The PDK used here is ASAP7 with modified .lib files: the timing, capacitance and power values were changed, while the .lef, .gds and wire RC files are unchanged. All results below are for the modified .lib, and differ from what the original PDK gives.

--- src/rtl/buffer_arbiter.sv ---
// buffer_arbiter: burst-limited round-robin sharing of the sample buffer SRAM between host and engine.
// Define ARB_STALL_CNT_EN to add the stall_cycles counter output.
module buffer_arbiter #(
  parameter int ADDR_W    = 12,
  parameter int DATA_W    = 16,
  parameter int MAX_BURST = 16
) (
  input  logic              clock,
  input  logic              reset,
  input  logic              host_req,
  input  logic              host_we,
  input  logic [ADDR_W-1:0] host_addr,
  input  logic [DATA_W-1:0] host_wdata,
  output logic              host_gnt,
  output logic              host_rvalid,
  input  logic              engine_req,
  input  logic              engine_we,
  input  logic [ADDR_W-1:0] engine_addr,
  input  logic [DATA_W-1:0] engine_wdata,
  output logic              engine_gnt,
  output logic              engine_rvalid,
  input  logic              engine_lock,
  output logic              mem_en,
  output logic              mem_we,
  output logic [ADDR_W-1:0] mem_addr,
  output logic [DATA_W-1:0] mem_wdata,
  input  logic [DATA_W-1:0] mem_rdata,
  output logic [DATA_W-1:0] rdata
`ifdef ARB_STALL_CNT_EN
  ,
  output logic [15:0]       stall_cycles
`endif
);
  typedef enum logic [1:0] {IDLE, HOST, ENG} state_t;
  state_t state, next;
  logic last_eng, full, own_req, oth_req, pick_eng, acc, sel_we;
  logic t1_v, t1_e, t2_v, t2_e;
  logic [7:0] burst_cnt;
  // pick_eng names the candidate; a grant still requires that side's req
  always_comb begin
    own_req = state == HOST ? host_req : engine_req;
    oth_req = state == HOST ? engine_req : host_req;
    full = burst_cnt >= 8'(MAX_BURST);
    if (engine_lock && engine_req) pick_eng = 1'b1;
    else if (state == IDLE) pick_eng = engine_req && (!host_req || !last_eng);
    else pick_eng = (own_req && !(full && oth_req)) ? state == ENG : state == HOST;
    engine_gnt = !reset && engine_req && pick_eng;
    host_gnt = !reset && host_req && !pick_eng;
    acc = host_gnt || engine_gnt;
    sel_we = engine_gnt ? engine_we : host_we;
    next = engine_gnt ? ENG : host_gnt ? HOST : IDLE;
  end
  always_ff @(posedge clock) begin
    if (reset) begin
      state <= IDLE;
      last_eng <= 1'b0;
      burst_cnt <= '0;
      mem_en <= 1'b0;
      mem_we <= 1'b0;
      mem_addr <= '0;
      mem_wdata <= '0;
      t1_v <= 1'b0;
      t1_e <= 1'b0;
      t2_v <= 1'b0;
      t2_e <= 1'b0;
    end else begin
      state <= next;
      if (acc) last_eng <= engine_gnt;
      burst_cnt <= !acc ? 8'd0 : next != state ? 8'd1 : full ? burst_cnt : burst_cnt + 8'd1;
      mem_en <= acc;
      mem_we <= acc && sel_we;
      if (acc) begin
        mem_addr <= engine_gnt ? engine_addr : host_addr;
        mem_wdata <= engine_gnt ? engine_wdata : host_wdata;
      end
      // read tags travel with the access so returns stay ordered across owner switches
      t1_v <= acc && !sel_we;
      t1_e <= engine_gnt;
      t2_v <= t1_v;
      t2_e <= t1_e;
    end
  end
  assign host_rvalid = t2_v && !t2_e;
  assign engine_rvalid = t2_v && t2_e;
  assign rdata = mem_rdata;
`ifdef ARB_STALL_CNT_EN
  always_ff @(posedge clock) begin
    if (reset) stall_cycles <= '0;
    else if (((host_req && !host_gnt) || (engine_req && !engine_gnt)) && stall_cycles != 16'hFFFF)
      stall_cycles <= stall_cycles + 16'd1;
  end
`endif
endmodule

--- config.mk ---
export PLATFORM = asap7
export DESIGN_NAME = buffer_arbiter
export DESIGN_NICKNAME = d
export VERILOG_FILES = /design/src/rtl/buffer_arbiter.sv
export SDC_FILE = /design/constraint.sdc
export NUM_CORES = 1
export LEC_CHECK = 0
export BUFFER_PORTS_ARGS = -buffer_cell BUFx2_ASAP7_75t_R
export CAP_MARGIN = 5
export CORE_MARGIN = 1
export CORE_UTILIZATION = 51
export CORNER = TC
export CTS_BUF_LIST = BUFx4_ASAP7_75t_R
export CTS_CLUSTER_DIAMETER = 8
export DETAILED_ROUTE_END_ITERATION = 12
export PLACE_DENSITY = 0.82
export SETUP_SLACK_MARGIN = 50.0
export SKIP_LAST_GASP = 1
export SLEW_MARGIN = 30
export SYNTH_ARGS = -nofsm -noshare
export SYNTH_HDL_FRONTEND = slang
export SYNTH_SLANG_ARGS = --single-unit
export TC_NLDM_LIB_FILES = /design/modified/asap7sc7p5t_AO_RVT_TT_nldm_211120.lib /design/modified/asap7sc7p5t_INVBUF_RVT_TT_nldm_220122.lib /design/modified/asap7sc7p5t_OA_RVT_TT_nldm_211120.lib /design/modified/asap7sc7p5t_SIMPLE_RVT_TT_nldm_211120.lib /design/modified/asap7sc7p5t_SEQ_RVT_TT_nldm_220123.lib
export TNS_END_PERCENT = 20
--- constraint.sdc ---
# times in ps, capacitances in fF
create_clock -name clock -period 537 [get_ports clock]
set_input_delay 26.85 -clock clock [delete_from_list [all_inputs] [get_ports clock]]
set_output_delay 26.85 -clock clock [all_outputs]
set_load 5 [all_outputs]
--- asap7_excerpts/config.mk ---
# Excerpt of asap7/config.mk
# The design's config.mk overrides what is set with ?=.
export DONT_USE_CELLS          = *x1p*_ASAP7* *xp*_ASAP7*
export DONT_USE_CELLS          += SDF* ICG*
export PLACE_DENSITY ?= 0.60
export MIN_ROUTING_LAYER       ?= M2
export MIN_CLK_ROUTING_LAYER   ?= M4
export MAX_ROUTING_LAYER       ?= M7
--- asap7_excerpts/tech.lef ---
# Excerpt of asap7/lef/asap7_tech_1x_201209.lef
LAYER M2
  TYPE ROUTING ;
  DIRECTION HORIZONTAL ;
  WIDTH 0.018 ;
  PITCH 0.045 0.036 ;
END M2
LAYER M3
  TYPE ROUTING ;
  DIRECTION VERTICAL ;
  PITCH 0.036 ;
  WIDTH 0.018 ;
END M3
LAYER M4
  TYPE ROUTING ;
  DIRECTION HORIZONTAL ;
  PITCH 0.048 ;
  WIDTH 0.024 ;
END M4
LAYER M5
  TYPE ROUTING ;
  DIRECTION VERTICAL ;
  PITCH 0.048 ;
  WIDTH 0.024 ;
END M5
LAYER M6
  TYPE ROUTING ;
  DIRECTION HORIZONTAL ;
  PITCH 0.064 ;
  WIDTH 0.032 ;
END M6
LAYER M7
  TYPE ROUTING ;
  DIRECTION VERTICAL ;
  PITCH 0.064 ;
  WIDTH 0.032 ;
  TYPE ROUTING ;
  DIRECTION VERTICAL ;
END M7
# Excerpt of asap7/lef/asap7sc7p5t_28_R_1x_220121a.lef
SITE asap7sc7p5t
  CLASS CORE ;
  SIZE 0.054 BY 0.270 ;
END asap7sc7p5t
--- asap7_excerpts/setRC.tcl ---
# Excerpt of asap7/setRC.tcl
# Resistance in kohm and capacitance in fF, per um of wire. Final timing uses extracted values instead.
set_layer_rc -layer M2 -resistance 4.62311E-02 -capacitance 1.84542E-01
set_layer_rc -layer M3 -resistance 3.63251E-02 -capacitance 1.53955E-01
set_layer_rc -layer M4 -resistance 2.03083E-02 -capacitance 1.89434E-01
set_layer_rc -layer M5 -resistance 1.93005E-02 -capacitance 1.71593E-01
set_layer_rc -layer M6 -resistance 1.18619E-02 -capacitance 1.76146E-01
set_layer_rc -layer M7 -resistance 1.25311E-02 -capacitance 1.47030E-01
set_wire_rc -signal -resistance 3.23151E-02 -capacitance 1.73323E-01
set_wire_rc -clock -resistance 5.13971E-02 -capacitance 1.44549E-01
--- asap7_excerpts/modified/cells.lib ---
/* modified .lib: these are not the original PDK's values */
/* Excerpt of the modified library that the flow read. Cells: for some kinds of gate, the type with
   the most instances after synthesis of the first run. It also covers part of the worst setup path
   after layout of the first run. Delay tables are given for some arcs of that path, cut to the rows
   and columns near its slews and loads. The other tables are samples, cut to their first index
   points. Units and nominal conditions, the same in each file, are given once. Other cells,
   attributes and tables are omitted. */
/* /design/modified/asap7sc7p5t_AO_RVT_TT_nldm_211120.lib (modified) */
library (asap7sc7p5t_AO_RVT_TT_nldm_211120) {
  delay_model : table_lookup;
  capacitive_load_unit (1,ff);
  leakage_power_unit : "1pW";
  time_unit : "1ps";
  voltage_unit : "1V";
  nom_voltage : 0.7;
  lu_table_template (delay_template_7x7_x1) {
    variable_1 : input_net_transition;
    variable_2 : total_output_net_capacitance;
  }
  power_lut_template (power_template_7x7_x1) {
    variable_1 : input_transition_time;
    variable_2 : total_output_net_capacitance;
  }
  cell (AOI21x1_ASAP7_75t_R) {
    area : 0.11664;
    leakage_power () {
      value : 78.7146;
    }
    pin (Y) {
      direction : output;
      function : "(!A1 * !B) + (!A2 * !B)";
      max_capacitance : 23.04;
      timing () {
        related_pin : "A1";
        timing_sense : negative_unate;
        timing_type : combinational;
        cell_rise (delay_template_7x7_x1) {
          index_1 ("5, 10, 20");
          index_2 ("0.36, 0.72, 1.44");
          values ( \
            "9.62207, 11.4215, 14.8791", \
            "11.0908, 12.8732, 16.3515", \
            "13.2822, 15.4279, 19.2932" \
          );
        }
      }
      internal_power () {
        related_pin : "B";
        when : "(!A1 * !A2)";
        rise_power (power_template_7x7_x1) {
          index_1 ("5, 10");
          index_2 ("0.36, 0.72, 1.44");
          values ( \
            "0.175023, 0.177747, 0.18107", \
            "0.171059, 0.174446, 0.177511" \
          );
        }
      }
    }
    pin (A1) {
      direction : input;
      capacitance : 1.10139;
    }
    pin (A2) {
      direction : input;
      capacitance : 0.953656;
    }
    pin (B) {
      direction : input;
      capacitance : 1.12303;
    }
  }
}
/* /design/modified/asap7sc7p5t_INVBUF_RVT_TT_nldm_220122.lib (modified) */
library (asap7sc7p5t_INVBUF_RVT_TT_nldm_211120) {
  lu_table_template (delay_template_7x7_x1) {
    variable_1 : input_net_transition;
    variable_2 : total_output_net_capacitance;
  }
  cell (BUFx2_ASAP7_75t_R) {
    area : 0.0729;
    leakage_power () {
      value : 151.433;
    }
    pin (Y) {
      direction : output;
      function : "A";
      max_capacitance : 92.16;
    }
    pin (A) {
      direction : input;
      capacitance : 0.448794;
    }
  }
  cell (BUFx4f_ASAP7_75t_R) {
    area : 0.11664;
    pin (Y) {
      direction : output;
      function : "A";
      max_capacitance : 184.32;
      timing () {
        related_pin : "A";
        timing_sense : positive_unate;
        timing_type : combinational;
        cell_rise (delay_template_7x7_x1) {
          index_1 ("5, 10, 20, 40");
          index_2 ("2.88, 5.76");
          values ( \
            "21.5517, 25.8333", \
            "23.7642, 28.1214", \
            "28.095, 32.3994", \
            "34.7861, 39.2256" \
          );
        }
      }
    }
    pin (A) {
      direction : input;
      capacitance : 0.84352;
    }
  }
  cell (INVx1_ASAP7_75t_R) {
    area : 0.04374;
    leakage_power () {
      value : 53.7167;
    }
    pin (Y) {
      direction : output;
      function : "!A";
      max_capacitance : 46.08;
    }
    pin (A) {
      direction : input;
      capacitance : 0.533138;
    }
  }
  cell (INVx3_ASAP7_75t_R) {
    area : 0.0729;
    pin (Y) {
      direction : output;
      function : "!A";
      max_capacitance : 92.16;
      timing () {
        related_pin : "A";
        timing_sense : negative_unate;
        timing_type : combinational;
        cell_rise (delay_template_7x7_x1) {
          index_1 ("10, 20");
          index_2 ("1.44, 2.88, 5.76");
          values ( \
            "11.966, 15.4732, 21.7268", \
            "15.8867, 20.5595, 27.8582" \
          );
        }
      }
    }
    pin (A) {
      direction : input;
      capacitance : 1.5195;
    }
  }
}
/* /design/modified/asap7sc7p5t_OA_RVT_TT_nldm_211120.lib (modified) */
library (asap7sc7p5t_OA_RVT_TT_nldm_211120) {
  lu_table_template (delay_template_7x7_x1) {
    variable_1 : input_net_transition;
    variable_2 : total_output_net_capacitance;
  }
  power_lut_template (power_template_7x7_x1) {
    variable_1 : input_transition_time;
    variable_2 : total_output_net_capacitance;
  }
  cell (OA211x2_ASAP7_75t_R) {
    area : 0.11664;
    leakage_power () {
      value : 131.51;
    }
    pin (Y) {
      direction : output;
      function : "(A1 * B * C) + (A2 * B * C)";
      max_capacitance : 92.16;
      timing () {
        related_pin : "A1";
        timing_sense : positive_unate;
        timing_type : combinational;
        cell_rise (delay_template_7x7_x1) {
          index_1 ("5, 10, 20");
          index_2 ("1.44, 2.88");
          values ( \
            "32.301, 37.4416", \
            "34.0311, 39.178", \
            "37.8313, 42.9597" \
          );
        }
      }
      internal_power () {
        related_pin : "C";
        when : "(!A1 * A2 * B)";
        rise_power (power_template_7x7_x1) {
          index_1 ("5, 10, 20");
          index_2 ("1.44, 2.88");
          values ( \
            "0.1861, 0.192213", \
            "0.184151, 0.190401", \
            "0.182763, 0.188534" \
          );
        }
      }
    }
    pin (A1) {
      direction : input;
      capacitance : 0.453926;
    }
    pin (A2) {
      direction : input;
      capacitance : 0.480724;
    }
    pin (B) {
      direction : input;
      capacitance : 0.366245;
    }
    pin (C) {
      direction : input;
      capacitance : 0.376142;
    }
  }
}
/* /design/modified/asap7sc7p5t_SIMPLE_RVT_TT_nldm_211120.lib (modified) */
library (asap7sc7p5t_SIMPLE_RVT_TT_nldm_211120) {
  lu_table_template (delay_template_7x7_x1) {
    variable_1 : input_net_transition;
    variable_2 : total_output_net_capacitance;
  }
  cell (AND2x2_ASAP7_75t_R) {
    area : 0.08748;
    leakage_power () {
      value : 116.833;
    }
    pin (Y) {
      direction : output;
      function : "(A * B)";
      max_capacitance : 92.16;
    }
    pin (A) {
      direction : input;
      capacitance : 0.584824;
    }
    pin (B) {
      direction : input;
      capacitance : 0.63685;
    }
  }
  cell (AND4x2_ASAP7_75t_R) {
    area : 0.11664;
    pin (Y) {
      direction : output;
      function : "(A * B * C * D)";
      max_capacitance : 92.16;
      timing () {
        related_pin : "B";
        timing_sense : positive_unate;
        timing_type : combinational;
        cell_fall (delay_template_7x7_x1) {
          index_1 ("40, 80");
          index_2 ("2.88, 5.76, 11.52");
          values ( \
            "34.7194, 40.3737, 50.8489", \
            "44.045, 49.8915, 60.4567" \
          );
        }
      }
    }
    pin (A) {
      direction : input;
      capacitance : 0.718863;
    }
    pin (B) {
      direction : input;
      capacitance : 0.666898;
    }
    pin (C) {
      direction : input;
      capacitance : 0.663906;
    }
    pin (D) {
      direction : input;
      capacitance : 0.684637;
    }
  }
  cell (NAND2x1_ASAP7_75t_R) {
    area : 0.08748;
    leakage_power () {
      value : 68.4266;
    }
    pin (Y) {
      direction : output;
      function : "(!A) + (!B)";
      max_capacitance : 46.08;
      timing () {
        related_pin : "B";
        timing_sense : negative_unate;
        timing_type : combinational;
        cell_fall (delay_template_7x7_x1) {
          index_1 ("40, 80, 160");
          index_2 ("0.72, 1.44");
          values ( \
            "17.9361, 23.4899", \
            "22.2137, 29.7292", \
            "26.7856, 37.0026" \
          );
        }
      }
    }
    pin (A) {
      direction : input;
      capacitance : 0.940674;
    }
    pin (B) {
      direction : input;
      capacitance : 0.940814;
    }
  }
  cell (NOR2x1_ASAP7_75t_R) {
    area : 0.08748;
    leakage_power () {
      value : 60.7265;
    }
    pin (Y) {
      direction : output;
      function : "(!A * !B)";
      max_capacitance : 46.08;
      timing () {
        related_pin : "A";
        timing_sense : negative_unate;
        timing_type : combinational;
        cell_rise (delay_template_7x7_x1) {
          index_1 ("5, 10");
          index_2 ("0.72, 1.44, 2.88");
          values ( \
            "10.4457, 13.6034, 19.8241", \
            "12.138, 15.3206, 21.5736" \
          );
        }
      }
    }
    pin (A) {
      direction : input;
      capacitance : 0.991346;
    }
    pin (B) {
      direction : input;
      capacitance : 1.00701;
    }
  }
  cell (OR3x1_ASAP7_75t_R) {
    area : 0.08748;
    leakage_power () {
      value : 77.0535;
    }
    pin (Y) {
      direction : output;
      function : "(A) + (B) + (C)";
      max_capacitance : 46.08;
    }
    pin (A) {
      direction : input;
      capacitance : 0.502783;
    }
    pin (B) {
      direction : input;
      capacitance : 0.470103;
    }
    pin (C) {
      direction : input;
      capacitance : 0.470346;
    }
  }
  cell (OR5x1_ASAP7_75t_R) {
    area : 0.11664;
    pin (Y) {
      direction : output;
      function : "(A) + (B) + (C) + (D) + (E)";
      max_capacitance : 46.08;
      timing () {
        related_pin : "E";
        timing_sense : positive_unate;
        timing_type : combinational;
        cell_fall (delay_template_7x7_x1) {
          index_1 ("20, 40");
          index_2 ("1.44, 2.88, 5.76");
          values ( \
            "83.1172, 94.5467, 113.166", \
            "88.2108, 99.624, 118.241" \
          );
        }
      }
    }
    pin (A) {
      direction : input;
      capacitance : 0.439162;
    }
    pin (B) {
      direction : input;
      capacitance : 0.399217;
    }
    pin (C) {
      direction : input;
      capacitance : 0.397805;
    }
    pin (D) {
      direction : input;
      capacitance : 0.398341;
    }
    pin (E) {
      direction : input;
      capacitance : 0.430052;
    }
  }
  cell (XOR2x2_ASAP7_75t_R) {
    area : 0.16038;
    leakage_power () {
      value : 232.116;
    }
    pin (Y) {
      direction : output;
      function : "(A * !B) + (!A * B)";
      max_capacitance : 92.16;
      timing () {
        related_pin : "A";
        timing_sense : positive_unate;
        timing_type : combinational;
        when : "!B";
        cell_rise (delay_template_7x7_x1) {
          index_1 ("5, 10, 20");
          index_2 ("1.44, 2.88");
          values ( \
            "29.3406, 34.3166", \
            "30.8771, 35.8497", \
            "33.7261, 38.6755" \
          );
        }
      }
    }
    pin (A) {
      direction : input;
      capacitance : 0.994504;
    }
    pin (B) {
      direction : input;
      capacitance : 1.04979;
    }
  }
}
/* /design/modified/asap7sc7p5t_SEQ_RVT_TT_nldm_220123.lib (modified) */
library (asap7sc7p5t_SEQ_RVT_TT_nldm_220123) {
  lu_table_template (delay_template_7x7) {
    variable_1 : input_net_transition;
    variable_2 : total_output_net_capacitance;
  }
  power_lut_template (passive_power_template_7x1) {
    variable_1 : input_transition_time;
  }
  cell (DFFHQNx1_ASAP7_75t_R) {
    area : 0.2916;
    leakage_power () {
      value : 176.897;
    }
    pin (QN) {
      direction : output;
      function : "IQN";
      max_capacitance : 46.08;
      timing () {
        related_pin : "CLK";
        timing_sense : non_unate;
        timing_type : rising_edge;
        cell_rise (delay_template_7x7) {
          index_1 ("10, 20, 40");
          index_2 ("2.88, 5.76, 11.52");
          values ( \
            "92.756, 112.848, 148.536", \
            "97.6768, 117.77, 153.458", \
            "105.844, 125.931, 161.639" \
          );
        }
      }
    }
    pin (CLK) {
      direction : input;
      capacitance : 0.545946;
      internal_power () {
        when : "(!D * !QN)";
        fall_power (passive_power_template_7x1) {
          index_1 ("5, 10, 20");
          values ( \
            "0.390209, 0.387875, 0.383864" \
          );
        }
      }
    }
    pin (D) {
      direction : input;
      capacitance : 0.642645;
    }
    ff (IQN,IQNN) {
      clocked_on : "CLK";
      next_state : "!D";
    }
  }
}
Results with the modified .lib:
* The excerpt's cells in the synthesized netlist of the first run *
cells by type
  cell                           number  area of all instances (µm²)
  DFFHQNx1                       44      12.830
  INVx1                          36      1.575
  NOR2x1                         32      2.799
  OR3x1                          32      2.799
  OA211x2                        31      3.616
  BUFx2                          31      2.260
  AOI21x1                        28      3.266
  NAND2x1                        5       0.437
  AND2x2                         4       0.350
  INVx3                          3       0.219
  XOR2x2                         2       0.321
  AND4x2                         1       0.117
  BUFx4f                         1       0.117
  OR5x1                          1       0.117
  types not in the excerpt (18)  64      8.617
  total                          315     39.439

* Slew, load and delay along the final worst setup path of the first run *
Loads are pin plus wire capacitance. Wire resistance can move a delay away from a plain table lookup.

launch
  kind = flip-flop to output port
  clock arrival at the launching flip-flop = 75.1 ps

arc by arc
  cell      timing arc  transitions   input wire delay (ps)  input slew (ps)  load capacitance (fF)  arc delay (ps)  output arrival (ps)
  DFFHQNx1  CLK -> QN   rise -> rise  0.0                    35.2             3.14                   105.6           180.7
  NAND2x1   B -> Y      rise -> fall  0.2                    59.9             1.37                   25.8            206.7
  OR5x1     E -> Y      fall -> fall  0.2                    31.2             2.00                   90.3            297.2
  AND4x2    B -> Y      fall -> fall  0.1                    41.1             4.29                   37.4            334.8
  BUFx6f    A -> Y      fall -> fall  0.6                    21.7             2.76                   28.3            363.8
  OR2x6     A -> Y      fall -> fall  0.4                    10.5             2.19                   41.1            405.2
  INVx3     A -> Y      fall -> rise  0.1                    18.6             2.11                   17.4            422.7
  BUFx4f    A -> Y      rise -> rise  0.1                    18.9             5.20                   30.9            453.6

at the end point
  arrival = 454.1 ps
  data required time = 510.1 ps
  setup slack = 56.0 ps

Results with the modified .lib:
==> impl_metrics.yaml, run 1 <==
floorplanning:
  die_y_um: 10.8
  rows: 32
  core-area_um2: 75.6
  ios: 129
  fp.dieArea_um2: 116
  start_util_pct: 52.2
  dieWidth_um: 10.8
routing:
  drtAntennaViolNets: 0
  vias_per_cell: 6.31
  m2_length_um: 275
  wl_m3_um: 331
  drcViolationCount: 0
  wirelength_um: 758
  routedWlPerCell_um: 1.74
  dr.pass1.iters: 3
  first_iter_violations: 45
  vias: 2752
  wl_m4_um: 95
sta:
  grt_setup_unrepaired: "false"
  finalHoldViolations: 0
  finClkSkew_ps: 4.35
  setup_tns_ps: 0
  fin_crit_sh_pct: 89.6
  worstMarginPinSlew_ps: 167
  fin_crit_ps: 481
  finalMaxSlewViolations: 0
  slew_headroom_pct: 47.7
  fmax_mhz: 2080
  setup_violations: 0
critical_path:
  cp_data_required_time_ps: 510
  crit_fanout: 3
  reg2reg_slack_ps: 82
  path_class: "flip-flop to output pin"
  cp.arrival_ps: 454
  cp-end-kind: "output pin"
  reg2reg_depth: 7
  cp-start-kind: "flip-flop"
  reg2reg_to: "mem_wdata[9]"
  timing.rr.start: "burst_cnt[4]"
logic_synthesis:
  ys_seq_area_share_pct: 32.5
  ys_ff_latch: 44
  yosys.cell_count.top_type: "DFFHQNx1"
  yosys-top-cells-area: "DFFHQNx1 (33%), BUFx6f (10%), OA211x2 (9.2%), AOI21x1 (8.3%), NOR2x1 (7.1%)"
  yosysTopAreaCellShare_pct: 32.5
  syn-num-nets: 394
  syn_area_um2: 39.4
  yosys-top-cells-count: "DFFHQNx1 (44), INVx1 (36), NOR2x1 (32), OR3x1 (32)"
  synth_top_area_cell: "DFFHQNx1"
  async_reset_ff_share_pct: 0
  syn_inst: 315
  synth_flop_cell: "DFFHQNx1"
  yosysWarnings: 1
  syn_avg_cell_area_um2: 0.125
  synthDistinctLibCells: 32
clock_tree:
  insertion_delay_ps: 76
  numCtsBuffers: 5
  cts-root-buf: "BUFx4"
  cts_buffer_depth: 2
  htree_num_levels: 2
  cts_tree: "built"
  cts_sinks: 44
  path_clk_slew_ps: 36
final_layout:
  fin_nets: 450
  ff_latch_area_um2: 12.8
  fin_util_pct: 57.9
  drive_gt1_share_pct: 48.7
  fillers: 423
  multiInputGateArea_um2: 17.0
  area_delta_synth_final_pct: 10.9
  fin_area_um2: 43.8
  diodes: 0
worst_hold_path:
  hold-path-cell-count: 4
  worstHoldEndpoint: "mem_addr[9]"
  min_from: "host_addr[9]"
  hp-class: "input pin to flip-flop"
outcome:
  status: "complete, no violations"
grt:
  grt_pass1_vias: 2611
  grt_max_degree: 52
  grtUsageTotal_pct: 8.00
  grt_pass1_wl_um: 1170
  gr-total-overflow: 0
job:
  drv_cap: 0
power:
  power_density_nw_per_um2: 4510
  ir_drop_mv: 1.60
  p_leak_uw: 0.0346
place:
  place_congestion: 0.538
  port_buffers: 96
  dp_hpwl_um: 561
  place_area_um2: 41.5
## cell usage in the layout (no fill, tap or decap), types with 6 or more instances in the layout
cell	n
BUFx3	12
INVx1	36
BUFx2	99
OA211x2	31
OA21x2	6
OR3x1	32
AOI21x1	28
NOR2x1	32
DFFHQNx1	43
## sequential cells by signal, indices dropped and copies added, names as in the netlist
register   flops
mem_wdata     16
mem_addr      12
burst_cnt      8
state          2
last_eng       1
mem_en         1
mem_we         1
t1_v           1
t2_e           1
t2_v           1
## routing by layer
layer  vias up  track usage, %  share of wire [%]
M7           -               0                  0
M6           0           0.115               0.13
M5           6            3.70                7.3
M4          72            3.39                 13
M3         196            15.1                 44
M2        1375            17.1                 36
M1        1103               -                  -
## worst max-delay path, stage by stage (launching register included)
cell and delay, ps:
DFFHQNx1 106, NAND2x1 26, OR5x1 90, AND4x2 37, BUFx6f 28, OR2x6 41, INVx3 17, BUFx4f 31
## per-stage QoR
stage / setup WS (ps) / cells / total power, uW / hold WS (ps)
5_1_grt: 46.5 / 436 / 204 / 7.57
3_5_place_dp: 96.0 / 414 / 147 / 53.8
6_report: 56.0 / 436 / 197 / 9.44
4_1_cts: 46.3 / 433 / 197 / 7.99
3_3_place_gp: 103 / 412 / 145 / 53.8
2_1_floorplan: 104 / 315 / 152 / 34.3
## timing repair
action / CTS / global route
setup buffers: 7 / 3
pin swaps: 1 / 4
endpoints found under the hold margin: 2 / 0
setup endpoints to repair: 2 / 2
hold buffers: 4 / 0
gates resized for setup: 5 / 4
## worst max path at each step
stage,from,to,slack [ps],cells after the start
CTS,state[0],host_gnt,46,6
global placement,state[0],engine_gnt,103,7
detailed placement,state[0],engine_gnt,96,7
global route,burst_cnt[4],engine_gnt,46,7
floorplan,state[0],burst_cnt[0],104,8
finish,burst_cnt[4],engine_gnt,56,7
## logic make-up after synthesis
family | Yosys count | synth area share (%)
XOR/XNOR | 3 | 1.22
AO/OA/AOI/OAI | 74 | 21.8
AND/OR/NAND/NOR | 85 | 19.8
flip-flops | 44 | 32.5
buffers and inverters | 109 | 24.6
## power breakdown
part	switching, uW	total (uW)	internal, uW
clock	34.4	49.9	15.6
sequential	2.50	76.0	73.5
combinational	43.2	71.5	28.2
total	80.1	197	117
## area by class of cell
type,count,area share (%)
multi-input cells,162,38.8
repair buffers,117,21.6
inverters,41,4.37
flip-flops and latches,44,29.4
clock inverters,3,0.467
well taps,64,4.27
clock buffers,5,1.17
Note: power is estimated with default switching activity, not from simulation.
==> run 2: changes to the inputs <==
==> constraint.sdc (replaced) <==
# times in ps, capacitances in fF
create_clock -name clock -period 530 [get_ports clock]
set_input_delay 26.5 -clock clock [delete_from_list [all_inputs] [get_ports clock]]
set_output_delay 26.5 -clock clock [all_outputs]
set_load 5 [all_outputs]
Results with the modified .lib:
==> impl_metrics.yaml, run 2 (same netlist as run 1, synthesis figures left out) <==
outcome:
  status: "complete, no violations"
floorplanning:
  core-area_um2: 75.6
  ios: 129
  die_y_um: 10.8
  dieWidth_um: 10.8
  fp.dieArea_um2: 116
  start_util_pct: 52.2
  rows: 32
critical_path:
  path_delay_family: "simple AND/OR/NAND/NOR gates"
  cp.arrival_ps: 451
  cp_num_buf_inv: 3
  reg2reg_slack_ps: 92
  critPathMaxStageDelay_ps: 104
  cp-end-kind: "output pin"
  cp-start-kind: "flip-flop"
  path_class: "flip-flop to output pin"
  cp_slowest_cell: "DFFHQNx1"
  cp_data_required_time_ps: 503
  cp_cell_sequence: "BUFx3, OR4x2, AND4x2, BUFx16f, AND2x2, BUFx2"
  crit_fanout: 26
grt:
  grt_pass1_vias: 2719
  grtUsageTotal_pct: 8.14
  grt_pass1_wl_um: 1200
  grt_max_degree: 52
  gr-total-overflow: 0
clock_tree:
  cts-root-buf: "BUFx4"
  path_clk_slew_ps: 36
  insertion_delay_ps: 77
  cts_tree: "built"
  numCtsBuffers: 5
  htree_num_levels: 2
  cts_buffer_depth: 2
  cts_sinks: 44
sta:
  worstMarginPinSlew_ps: 166
  fin_crit_sh_pct: 90.2
  slew_headroom_pct: 48.0
  setup_tns_ps: 0
  fin_crit_ps: 478
  finalMaxSlewViolations: 0
  setup_violations: 0
  grt_setup_unrepaired: "true"
  fmax_mhz: 2090
  finalHoldViolations: 0
  finClkSkew_ps: 5.26
place:
  dp_hpwl_um: 565
  port_buffers: 96
  place_congestion: 0.537
  place_area_um2: 41.5
final_layout:
  top_register: "mem_wdata"
  largest_register_ffs: 16
  layout_commonest_cell: "BUFx2"
  drive_gt1_share_pct: 48.8
  fin_area_um2: 44.1
  mostFrequentLayoutCells: "BUFx2 (99), DFFHQNx1 (43), INVx1 (37)"
  fin_nets: 453
  reg_top3: "mem_wdata x16, mem_addr x12, burst_cnt x8"
  diodes: 0
  area_delta_synth_final_pct: 11.8
  fillers: 397
routing:
  drcViolationCount: 0
  wl_m4_um: 99
  dr.pass1.iters: 3
  wl_m3_um: 356
  vias: 2823
  first_iter_violations: 36
  routedWlPerCell_um: 1.80
  m2_length_um: 278
  vias_per_cell: 6.43
  drtAntennaViolNets: 0
  wirelength_um: 789
power:
  p_int_uw: 120
  pwr-share-clk_pct: 25.4
  finalPower_uw: 202
  power_density_nw_per_um2: 4590
  power.net_switching_uw: 82.4
  seqPwrFrac_pct: 38.1
  ir_drop_mv: 1.63
  combPwrFrac_pct: 36.5
  p_sw_share_pct: 40.8
  p_leak_uw: 0.0354
job:
  drv_cap: 0
worst_hold_path:
  hp-class: "input pin to flip-flop"
-- run 2: per-layer routing --
layer / share of wire [%] / global-route usage [%] / vias up
M1: - / - / 1109
M2: 35 / 17.1 / 1434
M3: 45 / 15.5 / 196
M4: 13 / 3.42 / 76
M5: 6.7 / 3.89 / 8
M6: 0.13 / 0.115 / 0
M7: 0 / 0 / -
-- run 2: worst paths after layout --
check,start,endpoint,depth (start not counted)
max reg2reg,state[0],mem_wdata[9],7
max,state[0],host_gnt,6
min reg2reg,t1_v,t2_v,1
min,host_req,state[0],3
-- run 2: worst reg2reg max path: stages, from the launching register on --
cell,delay [ps]
DFFHQNx1,104
BUFx3,41
OR4x2,76
BUFx3,33
NAND3x1,29
OAI22x1,51
BUFx6f,55
OA211x2,49
-- run 2: stage by stage --
step                hold slack (ps)  setup slack (ps)  cells  utilization (%)
floorplan                      33.9              96.8    315                -
global placement               53.1              96.5    412             54.3
detailed placement             53.1              87.7    414             54.9
CTS                            6.45              42.7    435             57.5
global route                   6.95              44.0    439             58.3
finish                         7.43              52.2    439             58.3
-- run 2: timing repair --
action                                  CTS  global route
hold buffers                              4             0
pin swaps                                 1             2
gates resized for setup                   5             5
setup buffers                             9             3
hold endpoints to repair                  2             0
endpoints found under the setup margin    2             2
gates cloned                              0             1
-- run 2: power groups by stage --
stage | sequential, uW | combinational (uW) | clock (uW)
global placement | 80.2 | 67.0 | 0
floorplan | 79.7 | 74.0 | 0
finish | 77.1 | 73.8 | 51.3
detailed placement | 80.3 | 68.3 | 0
CTS | 77.1 | 71.1 | 51.6
global route | 77.5 | 76.9 | 54.7
-- run 2: cell type report --
type	count	area, um^2	share of cell area (%)
Multi-Input combinational cell	162	16.9	38.3
Timing Repair Buffer	120	9.84	22.3
Inverter	41	1.92	4.37
Sequential cell	44	12.8	29.1
Tap cell	64	1.87	4.23
Clock inverter	3	0.204	0.463
Clock buffer	5	0.510	1.16
==> run 3: changes to the inputs <==
--- a/config.mk
+++ b/config.mk
@@ -13,7 +13,7 @@
 export CTS_BUF_LIST = BUFx4_ASAP7_75t_R
 export CTS_CLUSTER_DIAMETER = 8
 export DETAILED_ROUTE_END_ITERATION = 12
-export PLACE_DENSITY = 0.82
+export PLACE_DENSITY = 0.87
 export SETUP_SLACK_MARGIN = 50.0
 export SKIP_LAST_GASP = 1
 export SLEW_MARGIN = 30
Results with the modified .lib:
==> impl_metrics.yaml, run 3 (same netlist as run 1, synthesis figures left out) <==
outcome:
  status: "complete, no violations"
critical_path:
  cp_cell_sequence: "NAND2x1, OR5x1, AND4x2, OR2x6, INVx3, BUFx2"
  reg2reg_slack_ps: 84
  cp-end-kind: "output pin"
  path_class: "flip-flop to output pin"
  critPathMaxStageDelay_ps: 103
  cp-start-kind: "flip-flop"
  timing.rr.start: "burst_cnt[6]"
  reg2reg_depth: 7
  cp.arrival_ps: 436
  cp_slowest_cell: "DFFHQNx1"
  cp_data_required_time_ps: 503
  reg2reg_to: "mem_wdata[8]"
  crit_fanout: 4
routing:
  drcViolationCount: 0
  vias: 2787
  drtAntennaViolNets: 0
  routedWlPerCell_um: 1.74
  first_iter_violations: 96
  vias_per_cell: 6.44
  dr.pass1.iters: 2
  wirelength_um: 752
final_layout:
  reg_top3: "mem_wdata x16, mem_addr x12, burst_cnt x8"
  fin_nets: 447
  largest_register_ffs: 16
  drive_gt1_share_pct: 48.2
  fin_area_um2: 43.2
  top_register: "mem_wdata"
  mostFrequentLayoutCells: "BUFx2 (100), DFFHQNx1 (43), INVx1 (36)"
  layout_commonest_cell: "BUFx2"
  area_delta_synth_final_pct: 9.57
  stdcell_count: 433
  diodes: 0
floorplanning:
  fp.dieArea_um2: 116
  dieWidth_um: 10.8
  core-area_um2: 75.6
  die_y_um: 10.8
  rows: 32
  ios: 129
  start_util_pct: 52.2
grt:
  grtUsageTotal_pct: 8.00
  grt_pass1_wl_um: 1200
  grt_max_degree: 32
  grt_pass1_vias: 2804
  gr-total-overflow: 0
clock_tree:
  insertion_delay_ps: 76
  cts_tree: "built"
  numCtsBuffers: 5
  path_clk_slew_ps: 37
  cts_sinks: 44
  cts_buffer_depth: 2
  htree_num_levels: 2
  cts-root-buf: "BUFx4"
place:
  port_buffers: 96
  dp_hpwl_um: 562
  place_area_um2: 41.6
  place_inst: 415
  place_congestion: 0.520
sta:
  finClkSkew_ps: 4.89
  finalMaxSlewViolations: 0
  finalHoldViolations: 0
  slew_headroom_pct: 46.4
  fin_crit_ps: 463
  setup_violations: 0
  worstMarginPinSlew_ps: 172
  grt_setup_unrepaired: "false"
  fmax_mhz: 2160
  setup_tns_ps: 0
  fin_crit_sh_pct: 87.3
power:
  power_density_nw_per_um2: 4660
  p_leak_uw: 0.0334
  ir_drop_mv: 2.03
worst_hold_path:
  min_from: "host_req"
  worstHoldEndpoint: "state[0]"
  hp-class: "input pin to flip-flop"
  hold-path-cell-count: 3
job:
  drv_cap: 0
==> run 3: timing repair <==
action                                  in CTS  in global routing
hold buffers                                 4                  0
gates resized for setup                      1                  0
endpoints found under the setup margin       1                  0
setup buffers                                6                  0
endpoints found under the hold margin        2                  0
==> run 3: critical path: cells and delay by family (launching register included) <==
kind,cells,cell delay [ps]
flip-flops,1,103
AND/OR/NAND/NOR,4,196
buffers and inverters,2,59
==> run 3: worst max-delay path by stage <==
stage / startpoint / to / slack, ps / cells after the start
global placement: state[0] / burst_cnt[2] / 78 / 6
CTS: burst_cnt[6] / engine_gnt / 67 / 6
finish: burst_cnt[6] / engine_gnt / 67 / 6
global route: burst_cnt[4] / engine_gnt / 54 / 6
floorplan: state[0] / burst_cnt[0] / 97 / 8
detailed placement: state[0] / burst_cnt[2] / 71 / 6
==> run 3: routing by layer <==
layer  global-route usage [%]  vias up  wire (um)  share of wire (%)
M2                       15.9     1414        253                 34
M7                          0        -          0                  0
M6                      0.115        0          0                  0
M1                          -     1097          -                  -
M5                       4.15        4         69                9.2
M3                       16.0      183        352                 47
M4                       3.10       89         77                 10
==> run 3: area by class of cell <==
type / instances / area (um^2)
inverter: 41 / 1.91
fill: 386 / 32.4
clock inverter: 3 / 0.262
clock buffer: 5 / 0.510
multi-input combinational: 162 / 16.9
sequential: 44 / 12.8
tap: 64 / 1.87
timing repair buffer: 114 / 8.92
==> run 3: report_power, final <==
| group | switching, uW | internal (uW) |
|---|---|---|
| Sequential | 2.52 | 74.5 |
| Combinational | 43.8 | 27.2 |
| Clock | 36.7 | 16.5 |
==> run 3: per-stage QoR <==
step           util, %  hold WS, ps  power, uW  worst slack [ps]
2_1_floorplan        -         33.9        154              96.8
3_3_place_gp      54.4         53.1        148              78.1
3_5_place_dp      55.1         53.1        149              71.2
4_1_cts           57.2         5.25        202              67.4
5_1_grt           57.2         5.27        208              53.5
6_report          57.2         8.27        201              67.2
